This design was run with a modified .lib file in place of the original IHP SG13G2 PDK's. Gate delays, capacitances and power were changed (see the excerpt below), so these are not the results of the original IHP SG13G2. The PDK's .lef, .gds and wire RC files are unchanged.

==> src/rtl/chroma_key_pipe_pkg.sv <==
// Shared constants and encodings for the chroma-key pipeline.
package chroma_key_pipe_pkg;

  localparam int          HUE_MAX       = 360;
  localparam int          ANTI_DIAG_OFS = 720;
  localparam logic [14:0] KEY_FILL      = 15'h7FFF;

  typedef enum logic [1:0] {
    BG_DIAG = 2'd0,  // row + col
    BG_ANTI = 2'd1,  // row - col + ANTI_DIAG_OFS
    BG_ROW  = 2'd2,
    BG_COL  = 2'd3
  } bg_sel_t;

endpackage

==> src/rtl/chroma_key_pipe_if.sv <==
// Pixel stream bundle: qualified input beat plus the delayed, qualified output beat.
interface chroma_key_pipe_if #(
  parameter int COORD_W = 13
);

  logic               in_valid;
  logic               sof;
  logic [COORD_W-1:0] row;
  logic [COORD_W-1:0] col;
  logic [23:0]        pixel_in;
  logic [23:0]        pass_in;
  logic               out_valid;
  logic [23:0]        pixel_out;
  logic [23:0]        pass_thru;

  modport master (
    output in_valid, sof, row, col, pixel_in, pass_in,
    input  out_valid, pixel_out, pass_thru
  );

  modport slave (
    input  in_valid, sof, row, col, pixel_in, pass_in,
    output out_valid, pixel_out, pass_thru
  );

endinterface

==> src/rtl/chroma_key_pipe_mod360_12.sv <==
// Combinational 12-bit modulo-360 by conditional subtraction of 2880, 1440, 720, 360.
module mod360_12
  import chroma_key_pipe_pkg::*;
(
  input  logic [11:0] x_i,
  output logic [8:0]  y_o
);

  localparam logic [11:0] M8 = 12'(HUE_MAX * 8);
  localparam logic [11:0] M4 = 12'(HUE_MAX * 4);
  localparam logic [10:0] M2 = 11'(HUE_MAX * 2);
  localparam logic [9:0]  M1 = 10'(HUE_MAX);

  logic [11:0] r8;
  logic [10:0] r4;
  logic [9:0]  r2;

  // Each step halves the remaining range, so the intermediate narrows by one bit.
  always_comb begin
    r8  = (x_i >= M8) ? x_i - M8 : x_i;
    r4  = 11'((r8 >= M4) ? r8 - M4 : r8);
    r2  = 10'((r4 >= M2) ? r4 - M2 : r4);
    y_o = 9'((r2 >= M1) ? r2 - M1 : r2);
  end

endmodule

==> src/rtl/chroma_key_pipe.sv <==
// Two-stage HSV chroma keyer: stage 1 matches and forms the background sum,
// stage 2 reduces it modulo 360 and muxes the keyed pixel; also counts keyed pixels per frame.
module chroma_key_pipe
  import chroma_key_pipe_pkg::*;
#(
  parameter int COORD_W = 13,
  parameter int HUE_W   = 9,
  parameter int SAT_W   = 7,
  parameter int CNT_W   = 24
) (
  input  logic                 clk,
  input  logic                 rst_n,
  chroma_key_pipe_if.slave     s,
  input  logic                 key_en,
  input  logic [1:0]           bg_sel,
  input  logic [HUE_W-1:0]     hue_lo,
  input  logic [HUE_W-1:0]     hue_hi,
  input  logic [SAT_W-1:0]     sat_min,
  input  logic [3:0]           scroll_step,
  output logic [CNT_W-1:0]     key_count,
  output logic                 count_valid
);

  localparam int BW = COORD_W + 1;

  logic             sof_cap;
  logic             key_en_q, key_en_c;
  bg_sel_t          bg_sel_q, bg_sel_c;
  logic [HUE_W-1:0] hue_lo_q, hue_lo_c, hue_hi_q, hue_hi_c, hue;
  logic [SAT_W-1:0] sat_min_q, sat_min_c, sat;
  logic [8:0]       phase_q, phase_d;
  logic [9:0]       phase_sum;
  logic             in_win, key_hit;
  logic [BW-1:0]    base_full;
  logic [11:0]      sum_d;
  logic [CNT_W-1:0] cnt_q, cnt_d, key_count_q;
  logic             count_valid_q;

  logic             v1_q, key1_q, out_valid_q;
  logic [11:0]      sum1_q;
  logic [23:0]      pix1_q, pass1_q, pixel_out_q, pass_thru_q;
  logic [8:0]       bg_hue;

  assign sof_cap = s.in_valid & s.sof;

  // The sof beat already belongs to the new frame: it sees freshly captured config and
  // the advanced phase. scroll_step is only consumed on that beat, so it needs no shadow.
  // NOTE: every always_comb output gets a value on every path, so no latches are inferred.
  always_comb begin
    key_en_c  = sof_cap ? key_en            : key_en_q;
    bg_sel_c  = sof_cap ? bg_sel_t'(bg_sel) : bg_sel_q;
    hue_lo_c  = sof_cap ? hue_lo            : hue_lo_q;
    hue_hi_c  = sof_cap ? hue_hi            : hue_hi_q;
    sat_min_c = sof_cap ? sat_min           : sat_min_q;

    phase_sum = {1'b0, phase_q} + {6'd0, scroll_step};
    phase_d   = phase_q;
    if (sof_cap) begin
      phase_d = (phase_sum >= 10'(HUE_MAX)) ? 9'(phase_sum - 10'(HUE_MAX)) : phase_sum[8:0];
    end

    hue     = s.pixel_in[23 -: HUE_W];
    sat     = s.pixel_in[14 -: SAT_W];
    in_win  = (hue_lo_c <= hue_hi_c) ? (hue >= hue_lo_c && hue <= hue_hi_c)
                                     : (hue >= hue_lo_c || hue <= hue_hi_c);
    key_hit = key_en_c && (hue < HUE_W'(HUE_MAX)) && (sat >= sat_min_c) && in_win;

    base_full = BW'(s.col);
    case (bg_sel_c)
      BG_DIAG: base_full = BW'(s.row) + BW'(s.col);
      BG_ANTI: base_full = BW'(s.row) - BW'(s.col) + BW'(ANTI_DIAG_OFS);
      BG_ROW:  base_full = BW'(s.row);
      BG_COL:  base_full = BW'(s.col);
      default: base_full = BW'(s.col);
    endcase
    sum_d = 12'((base_full & BW'(11'h7FF)) + BW'(phase_d));

    cnt_d = cnt_q;
    if (sof_cap) begin
      cnt_d = CNT_W'(key_hit);
    end else if (s.in_valid && key_hit && (cnt_q != '1)) begin
      cnt_d = cnt_q + CNT_W'(1);
    end
  end

  mod360_12 u_mod360 (
    .x_i (sum1_q),
    .y_o (bg_hue)
  );

  // NOTE: state uses non-blocking assignments so every register samples pre-edge values.
  always_ff @(posedge clk or negedge rst_n) begin
    if (!rst_n) begin
      key_en_q      <= 1'b0;
      bg_sel_q      <= BG_DIAG;
      hue_lo_q      <= '0;
      hue_hi_q      <= '0;
      sat_min_q     <= '0;
      phase_q       <= '0;
      cnt_q         <= '0;
      key_count_q   <= '0;
      count_valid_q <= 1'b0;
      v1_q          <= 1'b0;
      key1_q        <= 1'b0;
      sum1_q        <= '0;
      pix1_q        <= '0;
      pass1_q       <= '0;
      out_valid_q   <= 1'b0;
      pixel_out_q   <= '0;
      pass_thru_q   <= '0;
    end else begin
      key_en_q      <= key_en_c;
      bg_sel_q      <= bg_sel_c;
      hue_lo_q      <= hue_lo_c;
      hue_hi_q      <= hue_hi_c;
      sat_min_q     <= sat_min_c;
      phase_q       <= phase_d;
      cnt_q         <= cnt_d;
      count_valid_q <= sof_cap;
      if (sof_cap) key_count_q <= cnt_q;

      v1_q <= s.in_valid;
      if (s.in_valid) begin
        pix1_q  <= s.pixel_in;
        pass1_q <= s.pass_in;
        key1_q  <= key_hit;
        sum1_q  <= sum_d;
      end

      // Bubbles clear out_valid but leave the data outputs holding the last beat.
      out_valid_q <= v1_q;
      if (v1_q) begin
        pixel_out_q <= key1_q ? {bg_hue, KEY_FILL} : pix1_q;
        pass_thru_q <= pass1_q;
      end
    end
  end

  assign s.out_valid  = out_valid_q;
  assign s.pixel_out  = pixel_out_q;
  assign s.pass_thru  = pass_thru_q;
  assign key_count    = key_count_q;
  assign count_valid  = count_valid_q;

endmodule

==> src/flat_wrapper.sv <==
// flat-port wrapper written by rule: the top's interface ports become plain ports
module chroma_key_pipe_flat import chroma_key_pipe_pkg::*;
#(
  parameter int COORD_W = 13,
  parameter int HUE_W   = 9,
  parameter int SAT_W   = 7,
  parameter int CNT_W   = 24
)
  (clk, rst_n, key_en, bg_sel, hue_lo, hue_hi, sat_min, scroll_step, key_count, count_valid, s_in_valid, s_sof, s_row, s_col, s_pixel_in, s_pass_in, s_out_valid, s_pixel_out, s_pass_thru);
  chroma_key_pipe_if #(.COORD_W(COORD_W)) s_i ();
  input  logic clk;
  input  logic rst_n;
  input  logic key_en;
  input  logic [1:0] bg_sel;
  input  logic [HUE_W-1:0] hue_lo;
  input  logic [HUE_W-1:0] hue_hi;
  input  logic [SAT_W-1:0] sat_min;
  input  logic [3:0] scroll_step;
  output logic [CNT_W-1:0] key_count;
  output logic count_valid;
  input wire logic [$bits(s_i.in_valid)-1:0] s_in_valid;
  input wire logic [$bits(s_i.sof)-1:0] s_sof;
  input wire logic [$bits(s_i.row)-1:0] s_row;
  input wire logic [$bits(s_i.col)-1:0] s_col;
  input wire logic [$bits(s_i.pixel_in)-1:0] s_pixel_in;
  input wire logic [$bits(s_i.pass_in)-1:0] s_pass_in;
  output wire logic [$bits(s_i.out_valid)-1:0] s_out_valid;
  output wire logic [$bits(s_i.pixel_out)-1:0] s_pixel_out;
  output wire logic [$bits(s_i.pass_thru)-1:0] s_pass_thru;
  assign s_i.in_valid = s_in_valid;
  assign s_i.sof = s_sof;
  assign s_i.row = s_row;
  assign s_i.col = s_col;
  assign s_i.pixel_in = s_pixel_in;
  assign s_i.pass_in = s_pass_in;
  assign s_out_valid = s_i.out_valid;
  assign s_pixel_out = s_i.pixel_out;
  assign s_pass_thru = s_i.pass_thru;
  chroma_key_pipe #(.COORD_W(COORD_W), .HUE_W(HUE_W), .SAT_W(SAT_W), .CNT_W(CNT_W)) u_core (.clk(clk), .rst_n(rst_n), .s(s_i), .key_en(key_en), .bg_sel(bg_sel), .hue_lo(hue_lo), .hue_hi(hue_hi), .sat_min(sat_min), .scroll_step(scroll_step), .key_count(key_count), .count_valid(count_valid));
endmodule
==> config.mk <==
export PLATFORM = ihp-sg13g2
export DESIGN_NAME = chroma_key_pipe_flat
export DESIGN_NICKNAME = d
export VERILOG_FILES = /design/src/rtl/chroma_key_pipe_pkg.sv /design/src/rtl/chroma_key_pipe_if.sv /design/src/rtl/chroma_key_pipe_mod360_12.sv /design/src/rtl/chroma_key_pipe.sv /design/src/flat_wrapper.sv
export SDC_FILE = /design/constraint.sdc
export NUM_CORES = 1
export LEC_CHECK = 0
export ABC_CLOCK_PERIOD_IN_PS = 6500
export BUFFER_PORTS_ARGS = -buffer_cell sg13g2_buf_2
export CAP_MARGIN = 20
export CORE_MARGIN = 24
export CORE_UTILIZATION = 40
export DETAILED_ROUTE_END_ITERATION = 10
export GPL_TIMING_DRIVEN = 1
export LIB_FILES = /design/modified/sg13g2_stdcell_typ_1p20V_25C.lib
export SLEW_MARGIN = 20
export SYNTH_ARGS = -nofsm -noshare
export SYNTH_HDL_FRONTEND = slang
export SYNTH_HIERARCHICAL = 1
export SYNTH_SLANG_ARGS = --single-unit
==> constraint.sdc <==
create_clock -name clk -period 6.5 [get_ports clk]
set_clock_uncertainty 0.2 [all_clocks]
set_input_delay 0 -clock clk [delete_from_list [all_inputs] [get_ports clk]]
set_output_delay 0 -clock clk [all_outputs]
set_load 0.01 [all_outputs]
==> ihp-sg13g2_excerpts/config.mk <==
# Some lines of ihp-sg13g2/config.mk
# The design's config.mk overrides what is set with ?=.
export DONT_USE_CELLS += \
sg13g2_lgcp_1 \
sg13g2_sighold \
sg13g2_slgcp_1 \
sg13g2_dfrbp_2
export MIN_ROUTING_LAYER    ?= Metal2
export MAX_ROUTING_LAYER    ?= Metal5
==> ihp-sg13g2_excerpts/tech.lef <==
# Some lines of ihp-sg13g2/lef/sg13g2_tech.lef
LAYER Metal1
  TYPE ROUTING ;
  DIRECTION HORIZONTAL ;
  PITCH 0.42 ;
  WIDTH 0.16 ;
END Metal1
LAYER Metal2
  TYPE ROUTING ;
  DIRECTION VERTICAL ;
  PITCH 0.48 ;
  WIDTH 0.20 ;
END Metal2
LAYER Metal3
  TYPE ROUTING ;
  DIRECTION HORIZONTAL ;
  PITCH 0.42 ;
  WIDTH 0.20 ;
END Metal3
LAYER Metal4
  TYPE ROUTING ;
  DIRECTION VERTICAL ;
  PITCH 0.48 ;
  WIDTH 0.20 ;
END Metal4
LAYER Metal5
  TYPE ROUTING ;
  DIRECTION HORIZONTAL ;
  PITCH 0.42 ;
  WIDTH 0.20 ;
END Metal5
# Some lines of ihp-sg13g2/lef/sg13g2_stdcell.lef
SITE CoreSite
  CLASS CORE ;
  SIZE 0.48 BY 3.78 ;
END CoreSite
==> ihp-sg13g2_excerpts/setRC.tcl <==
# Some lines of ihp-sg13g2/setRC.tcl
# kohm/um and pF/um, for estimates until the routed wires are extracted.
set_layer_rc -layer Metal2 -resistance 2.53519E-03 -capacitance 1.69121E-04
set_layer_rc -layer Metal3 -resistance 1.54329E-03 -capacitance 1.82832E-04
set_layer_rc -layer Metal4 -resistance 6.31424E-04 -capacitance 1.66454E-04
set_layer_rc -layer Metal5 -resistance 6.84051E-04 -capacitance 8.57431E-05
set_wire_rc -signal -resistance 2.07259E-03 -capacitance 1.73072E-04
set_wire_rc -clock -resistance 2.48603E-03 -capacitance 1.44812E-04
==> ihp-sg13g2_excerpts/modified/cells.lib <==
/* Modified .lib (not the original IHP SG13G2 values) */
/* Excerpt of the modified library that the flow read. It holds, for a selection of cell families,
   the type with the most instances after synthesis of the first run. Some cells of the worst setup
   path after layout of the first run are included. Delay tables are given for some arcs of that
   path, cut to the rows and columns near its slews and loads. Of an arc's conditions, only those
   that set its delay on the path are kept. The other tables are samples, cut to their first index
   points. Everything else is left out. */
/* /design/modified/sg13g2_stdcell_typ_1p20V_25C.lib (modified) */
library (sg13g2_stdcell_typ_1p20V_25C) {
  delay_model : table_lookup;
  capacitive_load_unit (1,pf);
  leakage_power_unit : "1pW";
  time_unit : "1ns";
  voltage_unit : "1V";
  nom_voltage : 1.2;
  power_lut_template (POWER_7x7ds1) {
    variable_1 : input_transition_time;
    variable_2 : total_output_net_capacitance;
  }
  lu_table_template (TIMING_DELAY_7x7ds1) {
    variable_1 : input_net_transition;
    variable_2 : total_output_net_capacitance;
  }
  power_lut_template (passive_POWER_7x1ds1) {
    variable_1 : input_transition_time;
  }
  cell (sg13g2_a21oi_1) {
    area : 9.072;
    cell_leakage_power : 60.6728;
    pin (Y) {
      direction : "output";
      function : "!((A1*A2)+B1)";
    }
    pin (A1) {
      direction : "input";
      capacitance : 0.00274267;
    }
    pin (A2) {
      direction : "input";
      capacitance : 0.00277504;
    }
    pin (B1) {
      direction : "input";
      capacitance : 0.00261924;
    }
  }
  cell (sg13g2_a221oi_1) {
    area : 14.5152;
    pin (Y) {
      direction : "output";
      function : "!((A1*A2)+(B1*B2)+C1)";
      timing () {
        related_pin : "B2";
        timing_sense : negative_unate;
        timing_type : combinational;
        when : "(A1 * !A2 * B1 * !C1)";
        cell_rise (TIMING_DELAY_7x7ds1) {
          index_1 ("0.0186, 0.0966");
          index_2 ("0.001, 0.0234");
          values ( \
            "0.0837221, 0.239382", \
            "0.106288, 0.26332" \
          );
        }
      }
    }
    pin (A1) {
      direction : "input";
      capacitance : 0.00269956;
    }
    pin (A2) {
      direction : "input";
      capacitance : 0.00273225;
    }
    pin (B1) {
      direction : "input";
      capacitance : 0.00266132;
    }
    pin (B2) {
      direction : "input";
      capacitance : 0.00274874;
    }
    pin (C1) {
      direction : "input";
      capacitance : 0.00259887;
    }
  }
  cell (sg13g2_and2_1) {
    area : 9.072;
    cell_leakage_power : 86.6943;
    pin (X) {
      direction : "output";
      function : "(A*B)";
    }
    pin (A) {
      direction : "input";
      capacitance : 0.00249171;
    }
    pin (B) {
      direction : "input";
      capacitance : 0.0024854;
    }
  }
  cell (sg13g2_and3_1) {
    area : 12.7008;
    pin (X) {
      direction : "output";
      function : "(A*B*C)";
      timing () {
        related_pin : "A";
        timing_sense : positive_unate;
        timing_type : combinational;
        cell_fall (TIMING_DELAY_7x7ds1) {
          index_1 ("0.0186, 0.0966, 0.174");
          index_2 ("0.0234, 0.039");
          values ( \
            "0.082152, 0.106651", \
            "0.107483, 0.132055", \
            "0.124227, 0.148889" \
          );
        }
      }
    }
    pin (A) {
      direction : "input";
      capacitance : 0.00248501;
    }
    pin (B) {
      direction : "input";
      capacitance : 0.00246412;
    }
    pin (C) {
      direction : "input";
      capacitance : 0.00247203;
    }
  }
  cell (sg13g2_buf_1) {
    area : 7.2576;
    cell_leakage_power : 54.0553;
    pin (X) {
      direction : "output";
      function : "A";
      timing () {
        related_pin : "A";
        timing_sense : positive_unate;
        timing_type : combinational;
        cell_rise (TIMING_DELAY_7x7ds1) {
          index_1 ("0.0966, 0.174, 0.3294");
          index_2 ("0.039, 0.0648, 0.108");
          values ( \
            "0.148514, 0.203811, 0.296468", \
            "0.165044, 0.220435, 0.312968", \
            "0.189563, 0.244704, 0.337128" \
          );
        }
      }
    }
    pin (A) {
      direction : "input";
      capacitance : 0.00212759;
    }
  }
  cell (sg13g2_dfrbpq_1) {
    area : 48.9888;
    cell_leakage_power : 260.363;
    pin (Q) {
      direction : "output";
      function : "IQ";
      timing () {
        related_pin : "CLK";
        timing_sense : non_unate;
        timing_type : rising_edge;
        cell_rise (TIMING_DELAY_7x7ds1) {
          index_1 ("0.0186, 0.0966");
          index_2 ("0.001, 0.0234, 0.039");
          values ( \
            "0.114108, 0.161736, 0.193357", \
            "0.141535, 0.189582, 0.221288" \
          );
        }
      }
    }
    pin (CLK) {
      direction : "input";
      capacitance : 0.00282507;
      internal_power () {
        rise_power (passive_POWER_7x1ds1) {
          index_1 ("0.0186, 0.0966");
          values ( \
            "0.0199947, 0.0192955" \
          );
        }
      }
    }
    pin (D) {
      direction : "input";
      capacitance : 0.00144801;
    }
    pin (RESET_B) {
      direction : "input";
      capacitance : 0.00518839;
    }
    ff (IQ,IQN) {
      clear : "RESET_B'";
      clocked_on : "CLK";
      next_state : "D";
    }
  }
  cell (sg13g2_inv_1) {
    area : 5.4432;
    cell_leakage_power : 32.7617;
    pin (Y) {
      direction : "output";
      function : "!(A)";
    }
    pin (A) {
      direction : "input";
      capacitance : 0.00243733;
    }
  }
  cell (sg13g2_inv_2) {
    area : 7.2576;
    pin (Y) {
      direction : "output";
      function : "!(A)";
      timing () {
        related_pin : "A";
        timing_sense : negative_unate;
        timing_type : combinational;
        cell_rise (TIMING_DELAY_7x7ds1) {
          index_1 ("0.0966, 0.174");
          index_2 ("0.001, 0.0468");
          values ( \
            "0.0440992, 0.165998", \
            "0.0541377, 0.209738" \
          );
        }
      }
    }
    pin (A) {
      direction : "input";
      capacitance : 0.00482365;
    }
  }
  cell (sg13g2_mux2_1) {
    area : 18.144;
    cell_leakage_power : 120.706;
    pin (X) {
      direction : "output";
      function : "(!S*A0)+(S*A1)";
      timing () {
        related_pin : "S";
        timing_sense : negative_unate;
        timing_type : combinational;
        when : "(A0 * !A1)";
        cell_fall (TIMING_DELAY_7x7ds1) {
          index_1 ("0.0966, 0.174");
          index_2 ("0.001, 0.0234, 0.039");
          values ( \
            "0.22531, 0.311776, 0.359262", \
            "0.253178, 0.33949, 0.387172" \
          );
        }
      }
      internal_power () {
        related_pin : "S";
        rise_power (POWER_7x7ds1) {
          index_1 ("0.0186, 0.0966");
          index_2 ("0.001, 0.0234, 0.039");
          values ( \
            "0.017972, 0.0187256, 0.01878", \
            "0.0177912, 0.0185065, 0.0186222" \
          );
        }
      }
    }
    pin (A0) {
      direction : "input";
      capacitance : 0.00239127;
    }
    pin (A1) {
      direction : "input";
      capacitance : 0.00248076;
    }
    pin (S) {
      direction : "input";
      capacitance : 0.00434327;
    }
  }
  cell (sg13g2_nand2_1) {
    area : 7.2576;
    cell_leakage_power : 53.6221;
    pin (Y) {
      direction : "output";
      function : "!(A*B)";
      timing () {
        related_pin : "A";
        timing_sense : negative_unate;
        timing_type : combinational;
        cell_fall (TIMING_DELAY_7x7ds1) {
          index_1 ("0.0186, 0.0966, 0.174");
          index_2 ("0.001, 0.0234, 0.039");
          values ( \
            "0.0289433, 0.119176, 0.180368", \
            "0.050814, 0.158975, 0.22097", \
            "0.0631418, 0.19315, 0.259382" \
          );
        }
      }
    }
    pin (A) {
      direction : "input";
      capacitance : 0.00274163;
    }
    pin (B) {
      direction : "input";
      capacitance : 0.00282921;
    }
  }
  cell (sg13g2_nor2_1) {
    area : 7.2576;
    cell_leakage_power : 48.9249;
    pin (Y) {
      direction : "output";
      function : "!(A+B)";
      timing () {
        related_pin : "B";
        timing_sense : negative_unate;
        timing_type : combinational;
        cell_rise (TIMING_DELAY_7x7ds1) {
          index_1 ("0.0966, 0.174");
          index_2 ("0.001, 0.0234, 0.039");
          values ( \
            "0.069982, 0.243826, 0.352057", \
            "0.084809, 0.283739, 0.393515" \
          );
        }
      }
    }
    pin (A) {
      direction : "input";
      capacitance : 0.00243254;
    }
    pin (B) {
      direction : "input";
      capacitance : 0.00233525;
    }
  }
  cell (sg13g2_o21ai_1) {
    area : 9.072;
    cell_leakage_power : 75.984;
    pin (Y) {
      direction : "output";
      function : "!((A1+A2)*B1)";
      timing () {
        related_pin : "B1";
        timing_sense : negative_unate;
        timing_type : combinational;
        when : "(!A1 * A2)";
        cell_rise (TIMING_DELAY_7x7ds1) {
          index_1 ("0.0186, 0.0966, 0.174");
          index_2 ("0.001, 0.0234, 0.039");
          values ( \
            "0.0285703, 0.113211, 0.170205", \
            "0.0544913, 0.160509, 0.218742", \
            "0.0681384, 0.199961, 0.262964" \
          );
        }
      }
      internal_power () {
        related_pin : "B1";
        rise_power (POWER_7x7ds1) {
          index_1 ("0.0186, 0.0966, 0.174");
          index_2 ("0.001, 0.0234, 0.039");
          values ( \
            "0.00267552, 0.00348686, 0.00347482", \
            "0.00243322, 0.00311398, 0.00317555", \
            "0.00266747, 0.00288545, 0.00310087" \
          );
        }
      }
    }
    pin (A1) {
      direction : "input";
      capacitance : 0.00387728;
    }
    pin (A2) {
      direction : "input";
      capacitance : 0.00384169;
    }
    pin (B1) {
      direction : "input";
      capacitance : 0.00369107;
    }
  }
  cell (sg13g2_or2_1) {
    area : 9.072;
    pin (X) {
      direction : "output";
      function : "(A+B)";
      timing () {
        related_pin : "A";
        timing_sense : positive_unate;
        timing_type : combinational;
        cell_fall (TIMING_DELAY_7x7ds1) {
          index_1 ("0.0186, 0.0966, 0.174");
          index_2 ("0.001, 0.0234");
          values ( \
            "0.10571, 0.179409", \
            "0.13918, 0.213816", \
            "0.162558, 0.239113" \
          );
        }
      }
    }
    pin (A) {
      direction : "input";
      capacitance : 0.0021725;
    }
    pin (B) {
      direction : "input";
      capacitance : 0.00202147;
    }
  }
  cell (sg13g2_or4_1) {
    area : 14.5152;
    cell_leakage_power : 58.3312;
    pin (X) {
      direction : "output";
      function : "(A+B+C+D)";
    }
    pin (A) {
      direction : "input";
      capacitance : 0.00227731;
    }
    pin (B) {
      direction : "input";
      capacitance : 0.00219749;
    }
    pin (C) {
      direction : "input";
      capacitance : 0.00216866;
    }
    pin (D) {
      direction : "input";
      capacitance : 0.00209642;
    }
  }
  cell (sg13g2_xnor2_1) {
    area : 14.5152;
    cell_leakage_power : 77.9068;
    pin (Y) {
      direction : "output";
      function : "!(A^B)";
      timing () {
        related_pin : "A";
        timing_sense : non_unate;
        timing_type : combinational;
        cell_rise (TIMING_DELAY_7x7ds1) {
          index_1 ("0.0186, 0.0966, 0.174");
          index_2 ("0.001, 0.0234, 0.039");
          values ( \
            "0.0402531, 0.137947, 0.204497", \
            "0.060634, 0.161751, 0.22857", \
            "0.0732949, 0.182312, 0.249708" \
          );
        }
      }
    }
    pin (A) {
      direction : "input";
      capacitance : 0.00668993;
    }
    pin (B) {
      direction : "input";
      capacitance : 0.00605509;
    }
  }
}
# results with the modified .lib
* Word-level counts from Yosys, hierarchy flattened
Index checks and enable logic that the tools add are counted.
** Word-level totals
- Input port bits :: 110
- Register bits after elaboration :: 197
- Output and inout bits :: 74
- Word-level logic and storage cells :: 68
** Operators by class
- Bitwise gates (word level) :: 1
- Add/subtract/negate cells :: 11
- $lt $le $gt $ge :: 10
- Reductions and logical operators :: 9
- Eq/ne operators :: 4
- Mux-type cells :: 16
** Operator list (count)
- 24-bit 2-to-1 mux :: 3
- 9-bit 2-to-1 mux :: 5
- 11-bit case mux with 4 select lines :: 1
- 24-bit by 1-bit adder with 24-bit output, second input constant :: 1
- 24-bit inequality test, second input constant :: 1
- 10-bit by 9-bit >= comparator with 1-bit output, second input constant :: 2
- 9-bit less-or-equal comparator :: 2
- 9-bit subtractor, second input constant :: 2
- 11-bit by 9-bit adder with 12-bit output :: 1
- 12-bit by 11-bit >= comparator with 1-bit output, second input constant :: 1
- 12-bit >= comparator, second input constant :: 1
- 12-bit 2-to-1 mux :: 1
- 12-bit subtractor, second input constant :: 1
- 11-bit by 10-bit adder with 11-bit output, second input constant :: 1
- 11-bit adder :: 1
- 11-bit by 10-bit >= comparator with 1-bit output, second input constant :: 1
- 11-bit 2-to-1 mux :: 1
- 11-bit subtractor :: 1
- 11-bit subtractor, second input constant :: 1
- 9-bit by 4-bit adder with 10-bit output :: 1
- 10-bit 2-to-1 mux :: 1
- 10-bit subtractor, second input constant :: 1
- 9-bit >= comparator :: 1
- 9-bit less-than comparator, second input constant :: 1
- 11 further kinds :: 18

* Longest topological paths before layout
Gate-level depths: netlist of the first run.
- Word-level depth :: 10
- Depth in mapped cells :: 22
- Mapped depth without buffers :: 15

* Hierarchy
Netlist of the first run, hierarchy kept.
** By module, submodules not included
- chroma_key_pipe :: area each 19899.6 µm², instances 1, cells an instance 1183, seq. area each 9650.8 µm²
- mod360_12 :: area each 2077.1 µm², instances 1, cells an instance 204, seq. area each 0.0 µm²

* Worst setup path before layout of the first run
No wires, ideal clock.
- Kind :: reg2reg
- Start :: register u_core.phase_q[0]
- End :: register u_core.sum1_q[10]
- Buffers on the path :: 2
- Data required time :: 6.212 ns
- Arrival time :: 2.030 ns
- Slack :: 4.182 ns
- Library setup time :: 0.088 ns
- Period minus slack after synthesis :: 2.318 ns
- Cell stages (with the launch flop) :: 17
- Cells stage by stage :: dfrbpq_1 a21o_1 a221oi_1 buf_4 or3_2 nand4_1 nand3_1 mux4_1 nor2_2 a21oi_2 o21ai_1 a221oi_1 buf_4 o21ai_1 nand2b_2 or4_1 nand4_1
** On the way
- Word-level cells in the longest chain between the ends :: 5
- Elaborated cells between the ends (all ways) :: 6
- Those cells by class :: add/sub: 3; order compare: 1; mux: 2
** Ends and longest elaborated chain
- from (decl) :: line chroma_key_pipe.sv:31 : logic [8:0] phase_q, phase_d;
- from (signal assigned) :: line chroma_key_pipe.sv:117 : phase_q <= phase_d;
- 9-bit by 4-bit adder with 10-bit output :: line chroma_key_pipe.sv:56 : phase_sum = {1'b0, phase_q} + {6'd0, scroll_step};
- 9-bit subtractor or 10-bit by 9-bit >= comparator with 1-bit output (tied branches) :: line chroma_key_pipe.sv:59 : phase_d = (phase_sum >= 10'(HUE_MAX)) ? 9'(phase_sum - 10'(HUE_MAX)) : phase_sum[8:0];
- 9-bit 2-to-1 mux :: line chroma_key_pipe.sv:59
- 9-bit 2-to-1 mux (*) :: line chroma_key_pipe.sv:58 : if (sof_cap) begin
- 11-bit by 9-bit adder with 12-bit output (*) :: line chroma_key_pipe.sv:76 : sum_d = 12'((base_full & BW'(11'h7FF)) + BW'(phase_d));
- to (signal assigned) :: line chroma_key_pipe.sv:127 : sum1_q <= sum_d;
- to (decl) :: line chroma_key_pipe.sv:40 : logic [11:0] sum1_q;
Every way passes the cells marked *; elsewhere a longest branch is shown, timed or not.
A chain may end at the register's enable or synchronous reset.

* Worst setup path after layout of the first run
- Start :: input port s_in_valid
- End :: register u_core.cnt_q[22]
** On the way
- Word-level cells in the longest chain between the ends :: 9
- Elaborated cells between the ends (all ways) :: 19
- Those cells by class :: order compare: 4; mux: 6; bitwise: 1; reduce/logical: 8
** Ends and longest elaborated chain
- from (decl) :: line flat_wrapper.sv:21 : input wire logic [$bits(s_i.in_valid)-1:0] s_in_valid;
- 1-bit AND (*) :: line chroma_key_pipe.sv:44 : assign sof_cap = s.in_valid & s.sof;
- 9-bit 2-to-1 mux (*) :: line chroma_key_pipe.sv:52 : hue_lo_c = sof_cap ? hue_lo : hue_lo_q;
- via u_core.hue_lo_c[2] :: line chroma_key_pipe.sv:29 : logic [HUE_W-1:0] hue_lo_q, hue_lo_c, hue_hi_q, hue_hi_c, hue;
- 9-bit >= comparator :: line chroma_key_pipe.sv:64, chroma_key_pipe.sv:65
- 1-bit logical OR or 1-bit logical AND (tied branches) :: line chroma_key_pipe.sv:65, chroma_key_pipe.sv:64
- 1-bit 2-to-1 mux (*) :: line chroma_key_pipe.sv:64 : in_win = (hue_lo_c <= hue_hi_c) ? (hue >= hue_lo_c && hue <= hue_hi_c)
- 1-bit logical AND (*) :: line chroma_key_pipe.sv:66 : key_hit = key_en_c && (hue < HUE_W'(HUE_MAX)) && (sat >= sat_min_c) && in_win;
- 1-bit logical AND (*) (2 in a row) :: line chroma_key_pipe.sv:81 : end else if (s.in_valid && key_hit && (cnt_q != '1)) begin
- 2-bit nonzero test (no source line) (*)
- to (signal assigned) :: line chroma_key_pipe.sv:118 : cnt_q <= cnt_d;
- to (decl) :: line chroma_key_pipe.sv:36 : logic [CNT_W-1:0] cnt_q, cnt_d, key_count_q;
The timed path passes the listed nets; every way through them passes the cells marked *.

* Use of the excerpt's cells after synthesis of the first run
** Cells by type
- dfrbpq_1 :: count 197, area 9650.8 µm²
- o21ai_1 :: count 144, area 1306.4 µm²
- mux2_1 :: count 126, area 2286.1 µm²
- nor2_1 :: count 109, area 791.1 µm²
- nand2_1 :: count 102, area 740.3 µm²
- a21oi_1 :: count 101, area 916.3 µm²
- inv_1 :: count 83, area 451.8 µm²
- buf_1 :: count 74, area 537.1 µm²
- and2_1 :: count 51, area 462.7 µm²
- xnor2_1 :: count 42, area 609.6 µm²
- a221oi_1 :: count 31, area 450.0 µm²
- or4_1 :: count 19, area 275.8 µm²
- or2_1 :: count 19, area 172.4 µm²
- and3_1 :: count 13, area 165.1 µm²
- inv_2 :: count 6, area 43.5 µm²
- other types (28) :: count 270, area 3117.9 µm²
- total :: count 1387, area 21976.8 µm²

* Slew, load and delay along the final worst setup path of the first run
Extracted parasitics: loads include the wires, and delays are computed at the effective capacitance, not at the whole load.
** Start of the path
- Kind :: in2reg
- Arrival at the input port :: 0.0000 ns
** Arcs
- dlygate4sd3_1 :: pins A to X, transitions rise to rise, wire delay to the input 0.0001 ns, input transition 0.0002 ns, load capacitance 0.0126 pF, arc delay 0.2892 ns
- buf_2 :: pins A to X, transitions rise to rise, wire delay to the input 0.0002 ns, input transition 0.0537 ns, load capacitance 0.0522 pF, arc delay 0.1155 ns
- nand2_1 :: pins A to Y, transitions rise to fall, wire delay to the input 0.0011 ns, input transition 0.0867 ns, load capacitance 0.0242 pF, arc delay 0.1569 ns
- inv_2 :: pins A to Y, transitions fall to rise, wire delay to the input 0.0002 ns, input transition 0.1420 ns, load capacitance 0.0460 pF, arc delay 0.1884 ns
- buf_1 :: pins A to X, transitions rise to rise, wire delay to the input 0.0003 ns, input transition 0.1655 ns, load capacitance 0.0496 pF, arc delay 0.1850 ns
- mux2_1 :: pins S to X, transitions rise to fall, wire delay to the input 0.0002 ns, input transition 0.1592 ns, load capacitance 0.0257 pF, arc delay 0.3410 ns
- nor2_1 :: pins B to Y, transitions fall to rise, wire delay to the input 0.0003 ns, input transition 0.1270 ns, load capacitance 0.0038 pF, arc delay 0.0985 ns
- or3_1 :: pins A to X, transitions rise to rise, wire delay to the input 0.0000 ns, input transition 0.0813 ns, load capacitance 0.0121 pF, arc delay 0.1492 ns
- o21ai_1 :: pins B1 to Y, transitions rise to fall, wire delay to the input 0.0002 ns, input transition 0.0677 ns, load capacitance 0.0043 pF, arc delay 0.0647 ns
- a22oi_1 :: pins B1 to Y, transitions fall to rise, wire delay to the input 0.0000 ns, input transition 0.0600 ns, load capacitance 0.0065 pF, arc delay 0.0829 ns
- o21ai_1 :: pins A1 to Y, transitions rise to fall, wire delay to the input 0.0001 ns, input transition 0.0749 ns, load capacitance 0.0054 pF, arc delay 0.0932 ns
- o21ai_1 :: pins B1 to Y, transitions fall to rise, wire delay to the input 0.0000 ns, input transition 0.0598 ns, load capacitance 0.0042 pF, arc delay 0.0560 ns
- a22oi_1 :: pins B1 to Y, transitions rise to fall, wire delay to the input 0.0000 ns, input transition 0.0928 ns, load capacitance 0.0064 pF, arc delay 0.0692 ns
- nor2_1 :: pins A to Y, transitions fall to rise, wire delay to the input 0.0000 ns, input transition 0.0523 ns, load capacitance 0.0047 pF, arc delay 0.0894 ns
- o21ai_1 :: pins B1 to Y, transitions rise to fall, wire delay to the input 0.0000 ns, input transition 0.0818 ns, load capacitance 0.0036 pF, arc delay 0.0657 ns
- and3_1 :: pins A to X, transitions fall to fall, wire delay to the input 0.0000 ns, input transition 0.0518 ns, load capacitance 0.0315 pF, arc delay 0.1051 ns
- buf_1 :: pins A to X, transitions fall to fall, wire delay to the input 0.0010 ns, input transition 0.0734 ns, load capacitance 0.0178 pF, arc delay 0.0907 ns
- buf_1 :: pins A to X, transitions fall to fall, wire delay to the input 0.0003 ns, input transition 0.0494 ns, load capacitance 0.0181 pF, arc delay 0.0832 ns
- buf_1 :: pins A to X, transitions fall to fall, wire delay to the input 0.0001 ns, input transition 0.0496 ns, load capacitance 0.0260 pF, arc delay 0.0979 ns
- or2_1 :: pins A to X, transitions fall to fall, wire delay to the input 0.0003 ns, input transition 0.0668 ns, load capacitance 0.0043 pF, arc delay 0.1374 ns
- a221oi_1 :: pins B2 to Y, transitions fall to rise, wire delay to the input 0.0000 ns, input transition 0.0362 ns, load capacitance 0.0017 pF, arc delay 0.0938 ns
- dlygate4sd3_1 :: pins A to X, transitions rise to rise, wire delay to the input 0.0000 ns, input transition 0.0719 ns, load capacitance 0.0020 pF, arc delay 0.2898 ns
** End of the path
- Arrival time :: 2.9475 ns
- Data required time :: 6.4782 ns
- Slack :: 3.5306 ns

# results with the modified .lib
==> out/qor_table.md, run 1 <==
| Result | Reported |
|---|---|
| Result of the run | finished with violations |
| Violated checks | fanout limit |
| Aggregate routed wire length | 51.42 mm |
| Reg power frac | 50.8% |
| Hold Vio Cnt, Final | 0 |
| Num ports | 184 |
| Post-route clock period utilization | 45.68% |
| CTS tree | done |
| Pins over their fanout limit | 1 |
| Number of library cell types mapped by synthesis | 43 |
| Antenna violations before repair | 0 |
| DR vias | 11.26k |
| Layout net count | 1876 |
| Gate power share | 24.8% |
| Worst hold path stage count | 7 |
| Number of well taps | 0 |
| Final total negative setup slack | 0 ps |
| Clock power share | 24.5% |
| RSZ-0062 raised after global routing | no |
| Switching Fraction | 18.02% |
| Placeable core area | 0.05401 mm^2 |
| Layout cell share with drive strength beyond 1 | 14.70% |
| Number of placement rows | 61 |
| Static power due to leakage | 0.8397 uW |
| Global-route wire length before repair | 78.39 mm |
| Post-CTS Setup Repair Bufs | 0 |
| Worst reg2reg path endpoint | u_core/sum1_q[10]$_DFFE_PN0P_ |
| Buffers added on ports | 179 |
| CTS H-tree lvls | 5 |
| Synthesis Warnings | 5 |
| Synth area leaders | sg13g2_dfrbpq_1 (44%), sg13g2_mux2_1 (10%), sg13g2_o21ai_1 (5.9%), sg13g2_a21oi_1 (4.2%), sg13g2_nor2_1 (3.6%) |
| Max-capacitance violation count | 0 |
| Routed WL per cell | 29.07 um |
| Clock Tree Buf Depth | 3 |
| DRC viols | 0 |
| Worst IR Drop VDD | 0.007982 V |
| Final worst-path setup slack | 3531 ps |
| Filler cell count in the final layout | 2981 |
| Area leader, netlist | sg13g2_dfrbpq_1 |
| Power density cells | 248.3 mW/mm^2 |
| Most frequent cells in the layout | sg13g2_dfrbpq_1 (197), sg13g2_buf_2 (184), sg13g2_dlygate4sd3_1 (144), sg13g2_o21ai_1 (144), sg13g2_mux2_1 (126) |
| Die Ht | 282.4 um |
| Setup violations, final | 0 |
| Post-DP Area | 0.02345 mm^2 |
| Slew @ Worst Pin | 439.8 ps |
| CTS Root Cell | sg13g2_buf_8 |
| Fraction of post-synthesis cell area in the top cell type by area | 43.91% |
| Clock sink count | 197 |
| Data arrival time at the worst-slack endpoint | 2950 ps |
| Final design instance area without fill | 0.02735 mm^2 |
| Final number of max-transition violations | 0 |
| Maximum number of pins on one net before global-route repair | 17 |
| Clock latency on the worst-skew pair | 280 ps |
| Classification of the worst setup path | in2reg |
| Post-synthesis sequential element count | 197 |
| Crit path capture type | register |
| Count of antenna diodes in the layout | 0 |
| Int Power | 5566 uW |
| Antenna-violating nets left | 0 |
| Shortest period the worst path allows | 2969 ps |
| Worst reg-to-reg setup slack | 3670 ps |
| Data required time of the worst path | 6480 ps |
| Fraction of the yosys area taken by sequential cells | 43.91% |
| Launch point of the worst hold path | s_col[7] |
| Total Power Consumption | 6791 uW |
| Overall die width | 282.4 um |
| Number of buffers created by CTS | 49 |
| Syn nets | 1497 |
| Register-to-Register Path Depth | 14 |
| First-pass iteration count of the detailed router | 5 |
| Detail Placement HPWL | 37.52 mm |
| Maximum operating frequency | 336.8 MHz |
| Overall die area | 0.07975 mm^2 |
| Vias/cell | 6.366 |
| Post-Syn Area | 0.02198 mm^2 |
| Top FF cell, synth | sg13g2_dfrbpq_1 |
| Growth of design area from synthesis to finish | 24.44% |
| Startpoint of the lowest-slack register-to-register path | u_core/phase_q[0]$_DFF_PN0_ |
| Initial detailed-routing violation count | 620 |
| Class of the tightest hold or removal check | in2reg |
| Worst setup slack before clock tree synthesis | 3694 ps |
| Synthesized area per cell | 15.85 um^2 |
| Gr usage total | 8.169% |
| Critical path startpoint category | input pin |
| Most common cell after layout, fill and taps aside | sg13g2_dfrbpq_1 |
| Hold path endpoint | u_core/sum1_q[9]$_DFFE_PN0P_ |
| Overflow left after global routing | 0 |
| Vias in the first global route | 11.35k |
| Net switching power of the design | 1224 uW |
| RePlAce Congestion | 0.5544 |
| Post-Synthesis Cells | 1387 |
| Largest driver fanout on the critical path | 8 |
| Clock transition at the registers of the reported paths | 20 ps |
| Effective utilization at floorplan | 40.69% |
| Max-slew headroom at the worst pin | 82.46% |
## worst max-delay path by stage
stage,startpoint,to,cells past startpoint
2_1_floorplan,u_core/phase_q[0]$_DFF_PN0_,u_core/sum1_q[10]$_DFFE_PN0P_,16
3_3_place_gp,s_sof,u_core/sum1_q[10]$_DFFE_PN0P_,16
3_5_place_dp,u_core/phase_q[0]$_DFF_PN0_,u_core/sum1_q[10]$_DFFE_PN0P_,14
4_1_cts,s_in_valid,u_core/cnt_q[22]$_DFFE_PN0P_,22
5_1_grt,s_in_valid,u_core/cnt_q[22]$_DFFE_PN0P_,22
6_report,s_in_valid,u_core/cnt_q[22]$_DFFE_PN0P_,22
## synth_stat cells (8+ instances only)
cell type and count:
sg13g2_a21o_1 25, sg13g2_buf_4 17, sg13g2_a221oi_1 31, sg13g2_and3_1 13
sg13g2_or4_1 19, sg13g2_nor4_1 8, sg13g2_dfrbpq_1 197, sg13g2_xor2_1 13
sg13g2_buf_2 10, sg13g2_or3_1 12, sg13g2_nand4_1 19, sg13g2_nor3_1 29
sg13g2_a22oi_1 28, sg13g2_nand3_1 36, sg13g2_nand2b_1 18, sg13g2_a21oi_1 101
sg13g2_xnor2_1 42, sg13g2_o21ai_1 144, sg13g2_inv_1 83, sg13g2_nand2_1 102
sg13g2_or2_1 19, sg13g2_nor2b_1 15, sg13g2_mux2_1 126, sg13g2_and2_1 51
sg13g2_nor2_1 109, sg13g2_buf_1 74
## layer usage
metal / vias to the layer above / track usage [%] / wire [um]
Metal2: 5292 / 20.95 / 28210
Metal4: 2 / 0.1491 / 1359
Metal3: 237 / 12.46 / 21840
Metal5: - / 0 / 12
Metal1: 5730 / - / -
## cells by family (layout without fill, tap and decap cells)
family | count (synthesis) | count (layout) | share of synthesized area (%)
compound gates | 331 | 331 | 15.12
flops | 197 | 197 | 43.91
mux | 130 | 130 | 10.93
simple gates | 481 | 481 | 19.85
buf+inv | 193 | 575 | 6.555
xor+xnor | 55 | 55 | 3.633
## worst max-delay path, stage by stage
cell and delay [ps]:
sg13g2_dlygate4sd3_1 290, sg13g2_buf_2 120, sg13g2_nand2_1 160, sg13g2_inv_2 190, sg13g2_buf_1 190, sg13g2_mux2_1 340, sg13g2_nor2_1 100, sg13g2_or3_1 150
sg13g2_o21ai_1 60, sg13g2_a22oi_1 80, sg13g2_o21ai_1 90, sg13g2_o21ai_1 60, sg13g2_a22oi_1 70, sg13g2_nor2_1 90, sg13g2_o21ai_1 70, sg13g2_and3_1 110
sg13g2_buf_1 90, sg13g2_buf_1 80, sg13g2_buf_1 100, sg13g2_or2_1 140, sg13g2_a221oi_1 90, sg13g2_dlygate4sd3_1 290
## power groups by stage
stage	combinational, uW	clock [uW]	sequential (uW)
floorplan	1320	0	3440
global placement	1540	0	3460
detailed placement	1560	0	3460
CTS	1660	1660	3450
global route	1820	1720	3460
finish	1680	1660	3450
## stage by stage
stage | std cells | hold slack [ps] | util (%)
final | 1769 | 22.13 | 50.63
after global routing | 1769 | -0.1317 | 50.63
after CTS | 1763 | 4.590 | 50.45
after detailed placement | 1571 | -32.29 | 43.41
after global placement | 1571 | -32.17 | 43.41
after floorplan | 1387 | -176.5 | -
## cell type report
cell class	count	area, um^2	area share (%)
repair buffers	432	4766	17.43
inverters	89	495.3	1.811
clock buffers	54	1550	5.666
multi-input cells	997	10890	39.81
flip-flops and latches	197	9651	35.29
## state kept, by name (all words and copies together) (netlist names)
signal              cells
u_core/bg_sel_q         2
u_core/cnt_q           24
u_core/count_valid      1
u_core/hue_hi_q         9
u_core/hue_lo_q         9
u_core/key1_q           1
u_core/key_count       24
u_core/key_en_q         1
u_core/pass1_q         24
u_core/phase_q          9
u_core/pix1_q          24
u_core/s.out_valid      1
u_core/s.pass_thru     24
u_core/s.pixel_out     24
u_core/sat_min_q        7
u_core/sum1_q          12
u_core/v1_q             1
## timing repair
action	CTS	global route
hold endpoints to repair	137	6
endpoints found under the setup margin	0	0
hold buffers	138	6
resized for setup	0	0
No activity file was read; power rests on OpenSTA's default activity.
==> run 2: changes to the inputs <==
Settings changed: ABC_AREA set to 1, ABC_CLOCK_PERIOD_IN_PS 6500 to 2450.
Clock period 6.5 ns to 2.45 ns, I/O delays scaled along.
# results with the modified .lib
==> out/qor_table.md, run 2 <==
| Result | Reported | Change |
|---|---|---|
| DRC viols | 0 | unchanged |
| Overall die width | 264.1 um | was 282.4 um |
| Post-synthesis sequential element count | 197 | unchanged |
| Fraction of the yosys area taken by sequential cells | 51.67% | was 43.91% |
| Synthesis Warnings | 5 | unchanged |
| Number of placement rows | 56 | was 61 |
| First-pass iteration count of the detailed router | 4 | was 5 |
| Growth of design area from synthesis to finish | 36.42% | was 24.44% |
| Maximum operating frequency | 396.3 MHz |  |
| Vias/cell | 5.653 | was 6.366 |
| Post-Synthesis Cells | 1232 | was 1387 |
| Global-route wire length before repair | 64.21 mm | was 78.39 mm |
| Fraction of post-synthesis cell area in the top cell type by area | 51.67% | was 43.91% |
| Num ports | 184 | unchanged |
| Setup violations, final | 2 | was 0 |
| Final number of max-transition violations | 0 | unchanged |
| Max-capacitance violation count | 0 | unchanged |
| Most frequent cells in the layout | sg13g2_dfrbpq_1 (196), sg13g2_buf_2 (194), sg13g2_inv_1 (178) | was sg13g2_dfrbpq_1 (197), sg13g2_buf_2 (184), sg13g2_dlygate4sd3_1 (144), sg13g2_o21ai_1 (144), sg13g2_mux2_1 (126) |
| Largest driver fanout on the critical path | 3 | was 8 |
| Result of the run | finished with violations | unchanged |
| Vias in the first global route | 9767 | was 11.35k |
| Worst IR Drop VDD | 0.01236 V | was 0.007982 V |
| Gr usage total | 7.773% | was 8.169% |
| Max-slew headroom at the worst pin | 91.16% | was 82.46% |
| Number of buffers created by CTS | 49 | unchanged |
| Aggregate routed wire length | 42.00 mm | was 51.42 mm |
| Pins over their fanout limit | 1 | unchanged |
| Number of well taps | 0 | unchanged |
| Ranking of synthesized cells by instance count | sg13g2_dfrbpq_1 (197), sg13g2_inv_1 (183), sg13g2_nand2_1 (150) | was sg13g2_dfrbpq_1 (197), sg13g2_o21ai_1 (144), sg13g2_mux2_1 (126) |
| Cell at the slowest stage of the critical path | sg13g2_dfrbpq_1 | was sg13g2_mux2_1 |
| Layout net count | 1842 | was 1876 |
| Overall die area | 0.06975 mm^2 | was 0.07975 mm^2 |
| Number of library cell types mapped by synthesis | 31 | was 43 |
| Detail Placement HPWL | 30.18 mm | was 37.52 mm |
| Top FF cell, synth | sg13g2_dfrbpq_1 | unchanged |
| RSZ-0062 raised after global routing | yes | was no |
| Hold Vio Cnt, Final | 0 | unchanged |
| Most common cell in the synthesized netlist | sg13g2_dfrbpq_1 | unchanged |
| Slowest Stage Delay on Critical Path | 130 ps | was 340 ps |
| Die Ht | 264.1 um | was 282.4 um |
| Classification of the worst setup path | reg2reg | was in2reg |
| Area leader, netlist | sg13g2_dfrbpq_1 | unchanged |
| Clock latency on the worst-skew pair | 270 ps | was 280 ps |
| Buffers added on ports | 179 | unchanged |
| Static power due to leakage | 0.6619 uW | was 0.8397 uW |
| Overflow left after global routing | 0 | unchanged |
| CP most frequent cell | sg13g2_buf_1 |  |
| Clock transition at the registers of the reported paths | 20 ps | about the same |
| Data arrival time at the worst-slack endpoint | 2490 ps | was 2950 ps |
| CTS Root Cell | sg13g2_buf_8 | unchanged |
| Initial detailed-routing violation count | 580 | was 620 |
| Syn nets | 1342 | was 1497 |
| RePlAce Congestion | 0.5740 | was 0.5544 |
| Final cell count without fillers | 1735 | was 1769 |
| Min Hold Slack | 14.52 ps | was 22.13 ps |
| Final worst-path setup slack | -73.57 ps | was 3531 ps |
| Post-route clock period utilization | 103.0% |  |
| Maximum number of pins on one net before global-route repair | 17 | unchanged |
| CTS tree | done | unchanged |
| Antenna-violating nets left | 0 | unchanged |
| Critical path startpoint category | register | was input pin |
| Placeable core area | 0.04572 mm^2 | was 0.05401 mm^2 |
| Shortest period the worst path allows | 2524 ps |  |
| Power density cells | 647.2 mW/mm^2 | was 248.3 mW/mm^2 |
| Violated checks | fanout limit, setup timing | was fanout limit |
| Synth area leaders | sg13g2_dfrbpq_1 (52%), sg13g2_nand2_1 (5.8%), sg13g2_a21oi_1 (5.8%), sg13g2_inv_1 (5.3%), sg13g2_nor2_1 (4.6%) | was sg13g2_dfrbpq_1 (44%), sg13g2_mux2_1 (10%), sg13g2_o21ai_1 (5.9%), sg13g2_a21oi_1 (4.2%), sg13g2_nor2_1 (3.6%) |
| Slew @ Worst Pin | 221.6 ps | was 439.8 ps |
| Routed WL per cell | 24.21 um | was 29.07 um |
| Synthesized area per cell | 15.16 um^2 | was 15.85 um^2 |
| Most common cell after layout, fill and taps aside | sg13g2_dfrbpq_1 | unchanged |
| Layout cell share with drive strength beyond 1 | 18.44% | was 14.70% |
| Crit path capture type | register | unchanged |
| Filler cell count in the final layout | 2459 | was 2981 |
| Clock sink count | 197 | unchanged |
| Cells after DPL | 1470 | was 1571 |
| Post-Syn Area | 0.01868 mm^2 | was 0.02198 mm^2 |
| DR vias | 9808 | was 11.26k |
| Effective utilization at floorplan | 40.85% | was 40.69% |
| Clock Tree Buf Depth | 3 | unchanged |
| Count of antenna diodes in the layout | 0 | unchanged |
| Data required time of the worst path | 2410 ps | was 6480 ps |
| Antenna violations before repair | 0 | unchanged |
| Class of the tightest hold or removal check | in2async | was in2reg |
| CTS H-tree lvls | 5 | unchanged |
run 2: cell types whose count changed in the layout (fill, tap and decap cells not counted), sizes merged, moves of 22 or more:
cell | previous run | this run
buf | 342 | 386
mux2 | 128 | 22
nand2 | 102 | 168
inv | 89 | 189
or2 | 22 | 0
nand2b | 19 | 52
dlygate4sd3 | 144 | 166
a22oi | 28 | 50
and2 | 51 | 17
a21oi | 103 | 125
o21ai | 144 | 78
run 2: repair_timing:
action                                  4_1_cts  5_1_grt
setup buffers                                 4       43
hold buffers                                166        0
hold endpoints to repair                    143        0
pin swaps                                     3       27
gates resized for setup                       0       32
endpoints found under the setup margin        1       33
run 2: area by class of cell:
class,instances,area [um^2],share of cell area [%]
Inverter,189,1063,4.173
Multi-Input combinational cell,797,7704,30.23
Clock buffer,54,1550,6.081
Timing Repair Buffer,498,5512,21.63
Sequential cell,197,9653,37.88
run 2: where the power goes:
part           switching (uW)  internal (uW)
clock network             968           3390
logic                    1350           1950
registers                 138           8690
run 2: final timing paths:
path / slack [ps] / to / depth (start not counted) / from
min in group clk: 20 / u_core/hue_hi_q[4]$_DFF_PN0_ / 4 / hue_hi[4]
worst min register to register: 20 / u_core/s.pixel_out[8]$_DFFE_PN0P_ / 2 / u_core/pix1_q[8]$_DFFE_PN0P_
worst max-delay path: -70 / u_core/cnt_q[13]$_DFFE_PN0P_ / 32 / u_core/cnt_q[1]$_DFFE_PN0P_
worst max register to register: -70 / u_core/cnt_q[13]$_DFFE_PN0P_ / 32 / u_core/cnt_q[1]$_DFFE_PN0P_
max in group asynchronous: 1350 / u_core/s.pixel_out[4]$_DFFE_PN0P_ / 6 / rst_n
worst min-delay path: 10 / u_core/pix1_q[13]$_DFFE_PN0P_ / 2 / rst_n
run 2: cell families (layout without fill, tap and decap cells):
logic type	Yosys count	in the layout	synth area share, %
simple gates	437	437	19.22
mux	22	22	2.137
xor+xnor	58	58	4.507
buf+inv	238	741	7.568
flops	197	197	51.67
compound gates	280	280	14.89
run 2: per-layer routing:
layer	vias to the layer above	share of wire, %	routed length [um]	global-route usage (%)
Metal5	-	0	0	0
Metal2	4457	55	23190	20.03
Metal3	195	42	17690	11.83
Metal4	0	2.7	1116	0.09352
Metal1	5156	-	-	-
run 2: critical path: cells and delay by family (launching register included):
family / cells / cell delay [ps]
AND/OR/NAND/NOR: 13 / 1060
AO/OA/AOI/OAI: 1 / 130
flip-flops: 1 / 130
buffers and inverters: 18 / 920
run 2: per-stage QoR:
stage	setup WS [ps]	total power (uW)	setup TNS [ps]	utilization [%]	area [um^2]
finish	-73.57	16490	-74.42	55.73	25480
global route	-189.7	16980	-711.7	55.73	25480
CTS	11.66	16410	0	54.84	25070
detailed placement	-19.87	11540	-19.87	45.46	20780
global placement	80.24	11490	0	45.46	20780
floorplan	145.7	10870	0	-	18680
==> run 3: changes to the inputs <==
Settings changed: CORE_UTILIZATION 40 to 45, PLACE_DENSITY set to 0.7.
# results with the modified .lib
==> out/qor_table.md, run 3 (synthesis gave the netlist of run 2 again) <==
| Result | Reported | Change |
|---|---|---|
| Post-route clock period utilization | 105.5% | was 103.0% |
| Count of antenna diodes in the layout | 0 | unchanged |
| Static power due to leakage | 0.5258 uW | was 0.6619 uW |
| Violated checks | fanout limit, setup timing | unchanged |
| Top layer reached by signal wires | Metal4 | unchanged |
| Classification of the worst setup path | reg2reg | unchanged |
| Clock Tree Buf Depth | 3 | unchanged |
| Antenna-violating nets left | 0 | unchanged |
| Clock sink count | 197 | unchanged |
| Number of placement rows | 53 | was 56 |
| Slew @ Worst Pin | 349.6 ps | was 221.6 ps |
| DR vias | 10.34k | was 9808 |
| Growth of design area from synthesis to finish | 38.54% | was 36.42% |
| Metal4 wire length | 2.163 mm | was 1.116 mm |
| CP most frequent cell | sg13g2_buf_1 | unchanged |
| Worst hold path stage count | 7 |  |
| Metal3 wire length | 17.93 mm | was 17.69 mm |
| Most common cell after layout, fill and taps aside | sg13g2_buf_1 | was sg13g2_dfrbpq_1 |
| Pins over their fanout limit | 1 | unchanged |
| Layout cell share with drive strength beyond 1 | 18.27% | was 18.44% |
| Overall die width | 251.7 um | was 264.1 um |
| Placeable core area | 0.04077 mm^2 | was 0.04572 mm^2 |
| Vias in the first global route | 9904 | was 9767 |
| Worst setup slack before clock tree synthesis | -48.14 ps | was -19.87 ps |
| Maximum operating frequency | 387.0 MHz | was 396.3 MHz |
| Detail Placement HPWL | 29.26 mm | was 30.18 mm |
| Crit path capture type | register | unchanged |
| Max-capacitance violation count | 0 | unchanged |
| Shortest period the worst path allows | 2584 ps | was 2524 ps |
| RSZ-0062 raised after global routing | yes | unchanged |
| Number of well taps | 0 | unchanged |
| CTS Root Cell | sg13g2_buf_8 | unchanged |
| Antenna violations before repair | 0 | unchanged |
| Maximum number of pins on one net before global-route repair | 17 | unchanged |
| Global-route wire length before repair | 66.01 mm | was 64.21 mm |
| Cell at the slowest stage of the critical path | sg13g2_dfrbpq_1 | unchanged |
| Most frequent cells in the layout | sg13g2_buf_1 (199), sg13g2_dfrbpq_1 (196), sg13g2_buf_2 (193) | was sg13g2_dfrbpq_1 (196), sg13g2_buf_2 (194), sg13g2_inv_1 (178) |
| Gr usage total | 8.876% | was 7.773% |
| Max-slew headroom at the worst pin | 86.06% | was 91.16% |
| First-pass iteration count of the detailed router | 4 | unchanged |
| Worst reg-to-reg setup slack | -130 ps | was -70 ps |
| Initial detailed-routing violation count | 767 | was 580 |
| Setup violations, final | 5 | was 2 |
| Clock latency on the worst-skew pair | 270 ps | about the same |
| Power density cells | 640.7 mW/mm^2 | was 647.2 mW/mm^2 |
| Num ports | 184 | unchanged |
| Worst reg2reg path endpoint | u_core/cnt_q[12]$_DFFE_PN0P_ | was u_core/cnt_q[13]$_DFFE_PN0P_ |
| DRC viols | 0 | unchanged |
| Data arrival time at the worst-slack endpoint | 2560 ps | was 2490 ps |
| CTS tree | done | unchanged |
| Hold path endpoint | u_core/sum1_q[5]$_DFFE_PN0P_ |  |
| Final number of max-transition violations | 0 | unchanged |
| Routed WL per cell | 25.12 um | was 24.21 um |
| Final worst-path setup slack | -134.0 ps | was -73.57 ps |
| Number of buffers created by CTS | 49 | unchanged |
| Class of the tightest hold or removal check | in2reg | was in2async |
| Length of routed wiring on Metal2 | 24.87 mm | was 23.19 mm |
| Slowest Stage Delay on Critical Path | 140 ps | was 130 ps |
| CTS H-tree lvls | 5 | unchanged |
| Largest driver fanout on the critical path | 3 | unchanged |
| Vias/cell | 5.778 | was 5.653 |
| RePlAce Congestion | 0.5340 | was 0.5740 |
| Startpoint of the lowest-slack register-to-register path | u_core/cnt_q[1]$_DFFE_PN0P_ | unchanged |
| Hold Vio Cnt, Final | 0 | unchanged |
| Register-to-Register Path Depth | 35 | was 32 |
| Layout net count | 1897 | was 1842 |
| Buffers added on ports | 179 | unchanged |
| Worst IR Drop VDD | 0.01927 V | was 0.01236 V |
| Min Hold Slack | 21.52 ps | was 14.52 ps |
| Overall die area | 0.06337 mm^2 | was 0.06975 mm^2 |
| Effective utilization at floorplan | 45.81% | was 40.85% |
| Result of the run | finished with violations | unchanged |
| Clock transition at the registers of the reported paths | 20 ps | about the same |
| Die Ht | 251.7 um | was 264.1 um |
| Data required time of the worst path | 2420 ps | was 2410 ps |
| Launch point of the worst hold path | s_col[4] |  |
| Aggregate routed wire length | 44.97 mm | was 42.00 mm |
| Overflow left after global routing | 0 | unchanged |
| Critical path startpoint category | register | unchanged |
run 3: cell count changes in the layout (fill, tap and decap cells not counted), sizes merged:
cell,delta
buf,+61
dlygate4sd3,-6
run 3: how the worst max path moves through the flow:
| stage | slack [ps] | to | start |
|---|---|---|---|
| after floorplan | 150 | u_core/cnt_q[22]$_DFFE_PN0P_ | u_core/cnt_q[0]$_DFFE_PN0P_ |
| after global routing | -270 | u_core/cnt_q[12]$_DFFE_PN0P_ | u_core/cnt_q[0]$_DFFE_PN0P_ |
| after CTS | 6 | u_core/cnt_q[22]$_DFFE_PN0P_ | u_core/cnt_q[0]$_DFFE_PN0P_ |
| after global placement | 60 | u_core/cnt_q[22]$_DFFE_PN0P_ | u_core/cnt_q[0]$_DFFE_PN0P_ |
| final | -130 | u_core/cnt_q[12]$_DFFE_PN0P_ | u_core/cnt_q[1]$_DFFE_PN0P_ |
| after detailed placement | -50 | u_core/cnt_q[22]$_DFFE_PN0P_ | u_core/cnt_q[0]$_DFFE_PN0P_ |
run 3: per-layer routing:
metal,global-route usage (%),vias up
Metal1,-,5270
Metal2,23.67,4746
Metal3,12.88,327
Metal4,0.1457,0
Metal5,0,-
run 3: critical path: cells and delay by family (launching register included):
family	cells	cell delay, ps
buf+inv	21	1080
flops	1	140
simple gates	14	1090
run 3: power by group:
group          switching (uW)  internal, uW
clock network             979          3390
registers                 136          8690
logic                    1400          1980
total                    2510         14100
run 3: layout make-up:
type                    count  area, um^2
clock buffers              54        1550
inverters                 189        1063
repair buffers            553        5877
fillers                  1977       14890
multi-input cells         797        7737
flip-flops and latches    197        9653
run 3: per-stage QoR:
step | power, uW | instances | util (%) | setup TNS (ps) | area [um^2]
3_3_place_gp | 11470 | 1462 | 50.78 | 0 | 20710
6_report | 16580 | 1790 | 63.47 | -425.9 | 25880
4_1_cts | 16420 | 1717 | 61.70 | 0 | 25160
3_5_place_dp | 11540 | 1462 | 50.78 | -48.14 | 20710
2_1_floorplan | 10870 | 1232 | - | 0 | 18680
5_1_grt | 17050 | 1790 | 63.47 | -1566 | 25880
run 3: what timing repair did:
action | CTS | global route
setup buffers | 42 | 131
hold buffers | 159 | 2
pin swaps | 9 | 28
gates resized for setup | 1 | 43
gates cloned | 0 | 0
endpoints found under the hold margin | 145 | 2
setup endpoints to repair | 2 | 35
